--- src/rtl/sum_sub_power_meter_pkg.sv ---
// Shared types and constants for the sum/difference channel power meter.
// Holds the FSM state encoding, the I/Q field layout and the result latency.
package sum_sub_power_meter_pkg;

    typedef enum logic [1:0] {
        StIdle,
        StArmed,
        StAccum,
        StFlush
    } state_e;

    localparam int unsigned I_MSB = 31;
    localparam int unsigned I_LSB = 16;
    localparam int unsigned Q_MSB = 15;
    localparam int unsigned Q_LSB = 0;

    // Accepted eop cycle to pwr_valid, in clock cycles.
    localparam int unsigned PIPE_LATENCY = 5;

endpackage

--- src/rtl/iq_power_sq.sv ---
// Two-stage registered I^2 + Q^2 for one packed signed I/Q sample.
// Free-running: qualification flags travel alongside in the instantiating module.
module iq_power_sq
    import sum_sub_power_meter_pkg::*;
(
    input  logic        sys_clk,
    input  logic        rst_n,
    input  logic [31:0] iq,
    output logic [31:0] power
);

    logic signed [15:0] i_s;
    logic signed [15:0] q_s;
    logic [31:0] i_sq_q;
    logic [31:0] q_sq_q;
    logic [31:0] power_q;

    assign i_s = iq[I_MSB:I_LSB];
    assign q_s = iq[Q_MSB:Q_LSB];

    // Each square is at most 2^30, so the sum always fits in 32 unsigned bits.
    always_ff @(posedge sys_clk or negedge rst_n) begin
        if (!rst_n) begin
            i_sq_q  <= '0;
            q_sq_q  <= '0;
            power_q <= '0;
        end else begin
            i_sq_q  <= 32'(32'(i_s) * 32'(i_s));
            q_sq_q  <= 32'(32'(q_s) * 32'(q_s));
            power_q <= i_sq_q + q_sq_q;
        end
    end

    assign power = power_q;

endmodule

--- src/rtl/sum_sub_power_meter.sv ---
// Frame power meter for paired sum/difference ADC channels with framing-error detection.
// Define POWER_METER_LEN_CHECK_EN to also flag frames whose sample count differs from frame_len.
module sum_sub_power_meter
    import sum_sub_power_meter_pkg::*;
#(
    parameter int unsigned ACC_W = 48,
    parameter int unsigned CNT_W = 16
) (
    input  logic             sys_clk,
    input  logic             rst_n,
    input  logic             adc_data_sum_sop,
    input  logic             adc_data_sum_eop,
    input  logic             adc_data_sum_valid,
    input  logic [31:0]      adc_data_sum,
    input  logic             adc_data_sub_sop,
    input  logic             adc_data_sub_eop,
    input  logic             adc_data_sub_valid,
    input  logic [31:0]      adc_data_sub,
    input  logic             arm,
    input  logic [CNT_W-1:0] frame_len,
    output logic [ACC_W-1:0] pwr_sum,
    output logic [ACC_W-1:0] pwr_sub,
    output logic [CNT_W-1:0] sample_cnt,
    output logic             pwr_valid,
    output logic             busy,
    output logic             frame_err
);

    localparam logic [2:0] FLUSH_LAST = 3'(PIPE_LATENCY - 2);

    state_e     state_q, state_d;
    logic [2:0] flush_cnt_q, flush_cnt_d;
    logic       err_q, err_d;
    logic       accept, capture, load_out, frame_err_d;

    logic        s1_valid_q, s1_sop_q, s2_valid_q, s2_sop_q, s3_valid_q, s3_sop_q;
    logic [31:0] s1_sum_q, s1_sub_q, s3_pwr_sum, s3_pwr_sub;

    logic [ACC_W-1:0] acc_sum_q, acc_sub_q;
    logic [CNT_W-1:0] cnt_q;
    logic [ACC_W:0]   acc_sum_add, acc_sub_add;

    logic [ACC_W-1:0] pwr_sum_q, pwr_sub_q;
    logic [CNT_W-1:0] sample_cnt_q;
    logic             pwr_valid_q, frame_err_q;

    logic unused_inputs;

    assign accept  = adc_data_sum_valid & adc_data_sub_valid;
    assign capture = accept & (((state_q == StArmed) & adc_data_sum_sop) | (state_q == StAccum));

    always_comb begin
        state_d     = state_q;
        flush_cnt_d = flush_cnt_q;
        err_d       = err_q;
        load_out    = 1'b0;
        unique case (state_q)
            StIdle: begin
                if (arm) state_d = StArmed;
            end
            StArmed: begin
                if (accept && adc_data_sum_sop) begin
                    err_d       = 1'b0;
                    flush_cnt_d = '0;
                    state_d     = adc_data_sum_eop ? StFlush : StAccum;
                end
            end
            StAccum: begin
                if (adc_data_sum_valid ^ adc_data_sub_valid) err_d = 1'b1;
                if (accept && adc_data_sum_sop) err_d = 1'b1;
                if (accept && adc_data_sum_eop) begin
                    flush_cnt_d = '0;
                    state_d     = StFlush;
                end
            end
            StFlush: begin
                if (flush_cnt_q == FLUSH_LAST) begin
                    load_out = 1'b1;
                    state_d  = StIdle;
                end else begin
                    flush_cnt_d = flush_cnt_q + 3'd1;
                end
            end
            default: state_d = StIdle;
        endcase
    end

    always_ff @(posedge sys_clk or negedge rst_n) begin
        if (!rst_n) begin
            state_q     <= StIdle;
            flush_cnt_q <= '0;
            err_q       <= 1'b0;
        end else begin
            state_q     <= state_d;
            flush_cnt_q <= flush_cnt_d;
            err_q       <= err_d;
        end
    end

    // Input register; the sop flag follows each sample so the accumulator clears on it.
    always_ff @(posedge sys_clk or negedge rst_n) begin
        if (!rst_n) begin
            s1_valid_q <= 1'b0;
            s1_sop_q   <= 1'b0;
            s1_sum_q   <= '0;
            s1_sub_q   <= '0;
            s2_valid_q <= 1'b0;
            s2_sop_q   <= 1'b0;
            s3_valid_q <= 1'b0;
            s3_sop_q   <= 1'b0;
        end else begin
            s1_valid_q <= capture;
            s1_sop_q   <= capture & adc_data_sum_sop;
            if (capture) begin
                s1_sum_q <= adc_data_sum;
                s1_sub_q <= adc_data_sub;
            end
            s2_valid_q <= s1_valid_q;
            s2_sop_q   <= s1_sop_q;
            s3_valid_q <= s2_valid_q;
            s3_sop_q   <= s2_sop_q;
        end
    end

    iq_power_sq u_sq_sum (
        .sys_clk (sys_clk),
        .rst_n   (rst_n),
        .iq      (s1_sum_q),
        .power   (s3_pwr_sum)
    );

    iq_power_sq u_sq_sub (
        .sys_clk (sys_clk),
        .rst_n   (rst_n),
        .iq      (s1_sub_q),
        .power   (s3_pwr_sub)
    );

    assign acc_sum_add = {1'b0, acc_sum_q} + (ACC_W + 1)'(s3_pwr_sum);
    assign acc_sub_add = {1'b0, acc_sub_q} + (ACC_W + 1)'(s3_pwr_sub);

    always_ff @(posedge sys_clk or negedge rst_n) begin
        if (!rst_n) begin
            acc_sum_q <= '0;
            acc_sub_q <= '0;
            cnt_q     <= '0;
        end else if (s3_valid_q) begin
            if (s3_sop_q) begin
                acc_sum_q <= ACC_W'(s3_pwr_sum);
                acc_sub_q <= ACC_W'(s3_pwr_sub);
                cnt_q     <= CNT_W'(1);
            end else begin
                acc_sum_q <= acc_sum_add[ACC_W] ? '1 : acc_sum_add[ACC_W-1:0];
                acc_sub_q <= acc_sub_add[ACC_W] ? '1 : acc_sub_add[ACC_W-1:0];
                cnt_q     <= (&cnt_q) ? cnt_q : cnt_q + CNT_W'(1);
            end
        end
    end

`ifdef POWER_METER_LEN_CHECK_EN
    assign frame_err_d   = err_q | (cnt_q != frame_len);
    assign unused_inputs = ^{adc_data_sub_sop, adc_data_sub_eop};
`else
    assign frame_err_d   = err_q;
    assign unused_inputs = ^{adc_data_sub_sop, adc_data_sub_eop, frame_len};
`endif

    always_ff @(posedge sys_clk or negedge rst_n) begin
        if (!rst_n) begin
            pwr_sum_q    <= '0;
            pwr_sub_q    <= '0;
            sample_cnt_q <= '0;
            frame_err_q  <= 1'b0;
            pwr_valid_q  <= 1'b0;
        end else begin
            pwr_valid_q <= load_out;
            if (load_out) begin
                pwr_sum_q    <= acc_sum_q;
                pwr_sub_q    <= acc_sub_q;
                sample_cnt_q <= cnt_q;
                frame_err_q  <= frame_err_d;
            end
        end
    end

    assign pwr_sum    = pwr_sum_q;
    assign pwr_sub    = pwr_sub_q;
    assign sample_cnt = sample_cnt_q;
    assign frame_err  = frame_err_q;
    assign pwr_valid  = pwr_valid_q;
    assign busy       = (state_q != StIdle);

endmodule

--- config.mk ---
export PLATFORM = ihp-sg13g2
export DESIGN_NAME = sum_sub_power_meter
export DESIGN_NICKNAME = d
export VERILOG_FILES = /design/src/rtl/sum_sub_power_meter_pkg.sv /design/src/rtl/iq_power_sq.sv /design/src/rtl/sum_sub_power_meter.sv
export SDC_FILE = /design/constraint.sdc
export NUM_CORES = 2
export LEC_CHECK = 0
export BUFFER_PORTS_ARGS = -buffer_cell sg13g2_buf_2
export CORE_ASPECT_RATIO = 1.1
export CORE_MARGIN = 20
export CORE_UTILIZATION = 55
export DETAILED_ROUTE_END_ITERATION = 6
export PLACE_DENSITY = 0.71
export SYNTH_ARGS = -nofsm -noshare
export SYNTH_HDL_FRONTEND = slang
export SYNTH_HIERARCHICAL = 1
export SYNTH_SLANG_ARGS = --single-unit
--- constraint.sdc ---
create_clock -name sys_clk -period 4.2 [get_ports sys_clk]
set_input_delay 0.21 -clock sys_clk [delete_from_list [all_inputs] [get_ports sys_clk]]
set_output_delay 0.21 -clock sys_clk [all_outputs]
set_load 0.05 [all_outputs]
# Word level (Yosys, flattened, before mapping)
# Cells that the tools add are included.
dict set report word_totals {
  register_bits 494
  in_bits 89
  out_inout_bits 115
  elab_cells 85
}
dict set report op_classes {
  addsub 6
  mul 4
  eq_ne 11
  n_mux 22
  bitwise 6
  reduce_logical 11
}
# op count
set ops {}
lappend ops {{$mux W48} 4}
lappend ops {{$mul A16 B16 Y32} 4}
lappend ops {{$add A48 B32 Y49} 2}
lappend ops {{$add A32 B32 Y32} 2}
lappend ops {{$mux W16} 2}
lappend ops {{$add A16 B1 Y16 const B} 1}
lappend ops {{$reduce_and A16 Y1} 1}
lappend ops {{$mux W3} 3}
lappend ops {{$pmux W3 S3} 1}
lappend ops {{$mux W2} 4}
lappend ops {{$ne A2 B2 Y1 const B} 4}
lappend ops {{$pmux W2 S4} 1}
lappend ops {{$reduce_and A4 Y1} 2}
lappend ops {{$mux W1} 6}
lappend ops {{$and A1 B1 Y1} 4}
lappend ops {{$eq A2 B2 Y1 const B} 2}
lappend ops {{$ne A2 B1 Y1 const B} 2}
lappend ops {{$reduce_bool A2 Y1} 2}
lappend ops {{$add A3 B1 Y3 const B} 1}
lappend ops {{$eq A3 B2 Y1 const B} 1}
lappend ops {{$ne A3 B1 Y1 const B} 1}
lappend ops {{$reduce_and A3 Y1} 1}
lappend ops {{$reduce_bool A3 Y1} 1}
lappend ops {{$eq A2 B1 Y1 const B} 1}
lappend ops {{6 further kinds} 7}

# Depth between registers and ports, before layout
dict set report depth {
  depth_word 5
  mapped_depth 33
  ltp_nobuf 24
}

# Hierarchy
# The synthesis kept the hierarchy.
# mod instances cells_each area_per_inst_um2 seq_area_each_um2
set modules_own_cells {}
lappend modules_own_cells {iq_power_sq 2 4947 54341.6 4507.0}
lappend modules_own_cells {sum_sub_power_meter 1 2035 32632.9 14794.6}

# Worst setup path before layout
# Ideal clock, no wire load.
dict set report synth_path {
  path_type {register to register}
  from {register s1_sub_q[3]}
  to {register u_sq_sub.q_sq_q[28]}
  setup_ps 127
  t_arrival_ps 3450
  required_time_ps 4073
  path_slack_ps 623
  path_stages_with_launch 28
  n_path_buf 4
  synth_period_minus_slack_ps 3577
  path_cell_list {dfrbpq_1 > buf_16 > buf_16 > buf_16 > nand2_1 > xor2_1 > xor2_1 > buf_1 > mux4_1 > a221oi_1 > xnor2_1 > xor2_1 > xor2_1 > xnor2_1 > xnor2_1 > xnor2_1 > xor2_1 > and2_1 > o21ai_1 > a221oi_1 > nand2b_1 > a21oi_1 > o21ai_1 > a21o_1 > a21o_1 > a21oi_1 > o21ai_1 > xnor2_1}
}
dict set report synth_between {
  elab_chain_len 1
}
# element line
set synth_rtl {}
lappend synth_rtl {{start, declared} sum_sub_power_meter.sv:37} ;# logic [31:0] s1_sum_q, s1_sub_q, s3_pwr_sum, s3_pwr_sub;
lappend synth_rtl {{start signal, assigned} sum_sub_power_meter.sv:116} ;# s1_sub_q <= adc_data_sub;
lappend synth_rtl {{$mul A16 B16 Y32} iq_power_sq.sv:29} ;# q_sq_q <= 32'(32'(q_s) * 32'(q_s));
lappend synth_rtl {{end signal, assigned} iq_power_sq.sv:29}
lappend synth_rtl {{end, declared} iq_power_sq.sv:15} ;# logic [31:0] q_sq_q;
# Every way passes these cells.
# A chain may end at the register's enable or synchronous reset.

# Final worst setup path
dict set report layout_path {
  from {register s1_sum_q[10]}
  to {register u_sq_sum.q_sq_q[29]}
}
dict set report layout_between {
  elab_chain_len 1
}
# element line
set layout_rtl {}
lappend layout_rtl {{start, declared} sum_sub_power_meter.sv:37}
lappend layout_rtl {{start signal, assigned} sum_sub_power_meter.sv:115} ;# s1_sum_q <= adc_data_sum;
lappend layout_rtl {{$mul A16 B16 Y32} iq_power_sq.sv:29}
lappend layout_rtl {{end signal, assigned} iq_power_sq.sv:29}
lappend layout_rtl {{end, declared} iq_power_sq.sv:15}
# Every way passes these cells.

==> flow_summary.ini <==
[timing]
drv_slew = 0
worst_slew_pin_slew_ns = 0.911
slew_headroom = 0.637
fin_tns_setup_ns = 0
final-hold-violation-count = 0
hold_slack_ns = 0.0844
fin_crit_sh = 0.962
drv_fanout = 1
rsz0062_at_grt = yes
clock.fmax_mhz = 248
fin_crit_ns = 4.04
finClkSkew_ns = 0.0517
setup_viol = 0

[floorplan]
start_util = 0.557
die-area_um2 = 299000
rows = 139
core_area_um2 = 254000
die_y_um = 572
ios = 204
die_x_um = 523
n_tap_cell = 0

[placed_design]
io_buffer_count = 185
place_congestion = 0.523
hpwlAfterDp_um = 263000

[finish]
fin_nets = 12864
finish.utilization = 0.594
antennaDiodeCount = 0
drive_gt1_frac = 0.0774
syn_to_final_growth_pct = 6.68

[clock_network]
cts_tree = done
cts_sinks = 486
h-tree-depth = 4
path_clk_slew_ns = 0.02
cts_made_buffers = 79
cts-root-buf = buf_16
clock_latency_ns = 0.37
cts_buffer_depth = 3

[logic_synthesis]
ys_seq_area_frac = 0.168
synthTopCellsByCount = 1,378 x xnor2_1, 1,253 x o21ai_1, 1,215 x nand2_1
yosysTopAreaCellShare = 0.168
synthesis.nets = 12018
yosysMostFrequentCell = xnor2_1
synth_area_um2 = 141000
synthTopCellsByArea = dfrbpq_1 17%, xnor2_1 14%, o21ai_1 8.0%
ys_ff_latch = 486
synth_ff_type = dfrbpq_1
avgSynthCellArea_um2 = 11.8
synthCells = 11929
yosysWarnings = 5
synth_cell_types = 41
yosysTopAreaCell = dfrbpq_1

[critical_path]
crit_type = reg -> reg
critPathMaxFanout = 8
start_kind = flop
worstSetupEndpointType = flop
crit_top_cell = o21ai_1
critPathRequiredTime_ns = 4.41
crit_slowest_cell = dfrbpq_2
cpPeakStageDelay_ns = 0.25
crit_arrival_ns = 4.25

[worst_hold_path]
holdCritPathClass = in -> reg

[drt]
drt_iter0_markers = 6352
ant_nets = 0
drc = 0
wl_per_cell_um = 25.5
num_vias = 84426
drt_first_pass_iters = 5
vias_per_cell = 6.61
totalWireLength_um = 325000

[grt]
grt_usage = 0.131
antenna_found_initial = 1
grt_overflow = 0
grt_pass1_wl_um = 493000
grt_max_degree = 17
grt_pass1_vias = 75269

[status]
violations = fanout limit
outcome = complete, but fails checks

[job]
maxCapViolCount = 0
==> flip-flops by register name, indices dropped and copies added, names as in the netlist, 2 cells and up <==
register and cells:
acc_sub_q 48, acc_sum_q 48, pwr_sub 48, pwr_sum 48, s1_sub_q 32, s1_sum_q 32, u_sq_sub/power 32, u_sq_sum/power 32
u_sq_sub/i_sq_q 30, u_sq_sub/q_sq_q 30, u_sq_sum/i_sq_q 30, u_sq_sum/q_sq_q 30, cnt_q 16, sample_cnt 16, flush_cnt_q 3, state_q 2
==> what timing repair did <==
item                       in CTS  in global routing
resized for setup               2                412
hold endpoints to repair       64                  0
setup endpoints to repair       5                 32
pin swaps                      11                466
setup buffers                  18                542
hold buffers                   66                  0
==> final timing paths <==
kind                                       start             endpoint  slack (ns)  cells after the start
worst max-delay path                s1_sum_q[10]  u_sq_sum/q_sq_q[29]        0.16                     30
worst min-delay path            adc_data_sub[31]         s1_sub_q[31]        0.08                      2
worst max register to register      s1_sum_q[10]  u_sq_sum/q_sq_q[29]        0.16                     30
worst min register to register        s1_valid_q           s2_valid_q        0.18                      0
max in group asynchronous                  rst_n   u_sq_sub/i_sq_q[4]        2.68                      6
min in group asynchronous                  rst_n            cnt_q[10]        0.41                      2
==> final cells by class <==
cell class	instances	area [um2]
inverters	353	1960
clock inverters	1	5.44
multi-input cells	9646	102000
fillers	14466	103000
repair buffers	2209	18700
flip-flops and latches	486	23900
clock buffers	83	3740
==> cells by family (layout without fill, tap and decap cells) <==
family | Yosys count | in the layout | share of synthesized area
AND/OR/NAND/NOR | 4367 | 4367 | 0.261
AO/OA/AOI/OAI | 2979 | 2979 | 0.211
XOR/XNOR | 1905 | 1905 | 0.196
buffers and inverters | 1797 | 2646 | 0.112
flip-flops | 486 | 486 | 0.168
multiplexers | 395 | 395 | 0.0510
==> metrics by stage <==
step / setup WS (ns) / area (um2) / instances
finish: 0.160 / 151000 / 12778
global route: -0.106 / 151000 / 12778
CTS: -0.00877 / 145000 / 12236
detailed placement: -0.00511 / 140000 / 12068
global placement: 0.0823 / 140000 / 12068
floorplan: 0.623 / 141000 / 11929
==> layout by cell type (no fill, tap or decap), types with 82 or more instances in the layout <==
cell / synthesis / final
buf_1: 946 / 1552
xnor2_1: 1378 / 1378
o21ai_1: 1253 / 1253
nand2_1: 1215 / 1161
nor2_1: 1084 / 1051
a21oi_1: 897 / 852
xor2_1: 527 / 527
buf_2: 259 / 492
dfrbpq_1: 486 / 443
mux2_1: 393 / 391
inv_1: 339 / 335
and2_1: 347 / 331
a21o_1: 318 / 312
a22oi_1: 295 / 295
nand2b_1: 298 / 292
nand3_1: 279 / 279
or2_1: 235 / 234
nor3_1: 242 / 229
a221oi_1: 197 / 197
nor2b_1: 198 / 184
nand4_1: 148 / 148
buf_16: 14 / 82
==> per-layer routing <==
layer	track usage	routed length [um]	vias to the layer above
Metal1	-	-	41800
Metal2	0.330	163000	38411
Metal3	0.200	136000	4167
Metal4	0.00812	26400	48
Metal5	0	314	-
==> worst max-delay path, delay by kind of cell (launching register included) <==
family	cells	cell delay (ns)
AO/OA/AOI/OAI	12	1.47
buffers and inverters	6	0.77
AND/OR/NAND/NOR	6	0.55
XOR/XNOR	4	0.52
multiplexers	2	0.33
flip-flops	1	0.25
Power is not shown: default switching activity piles up to over one toggle a cycle in this logic, so the estimate is an artifact.
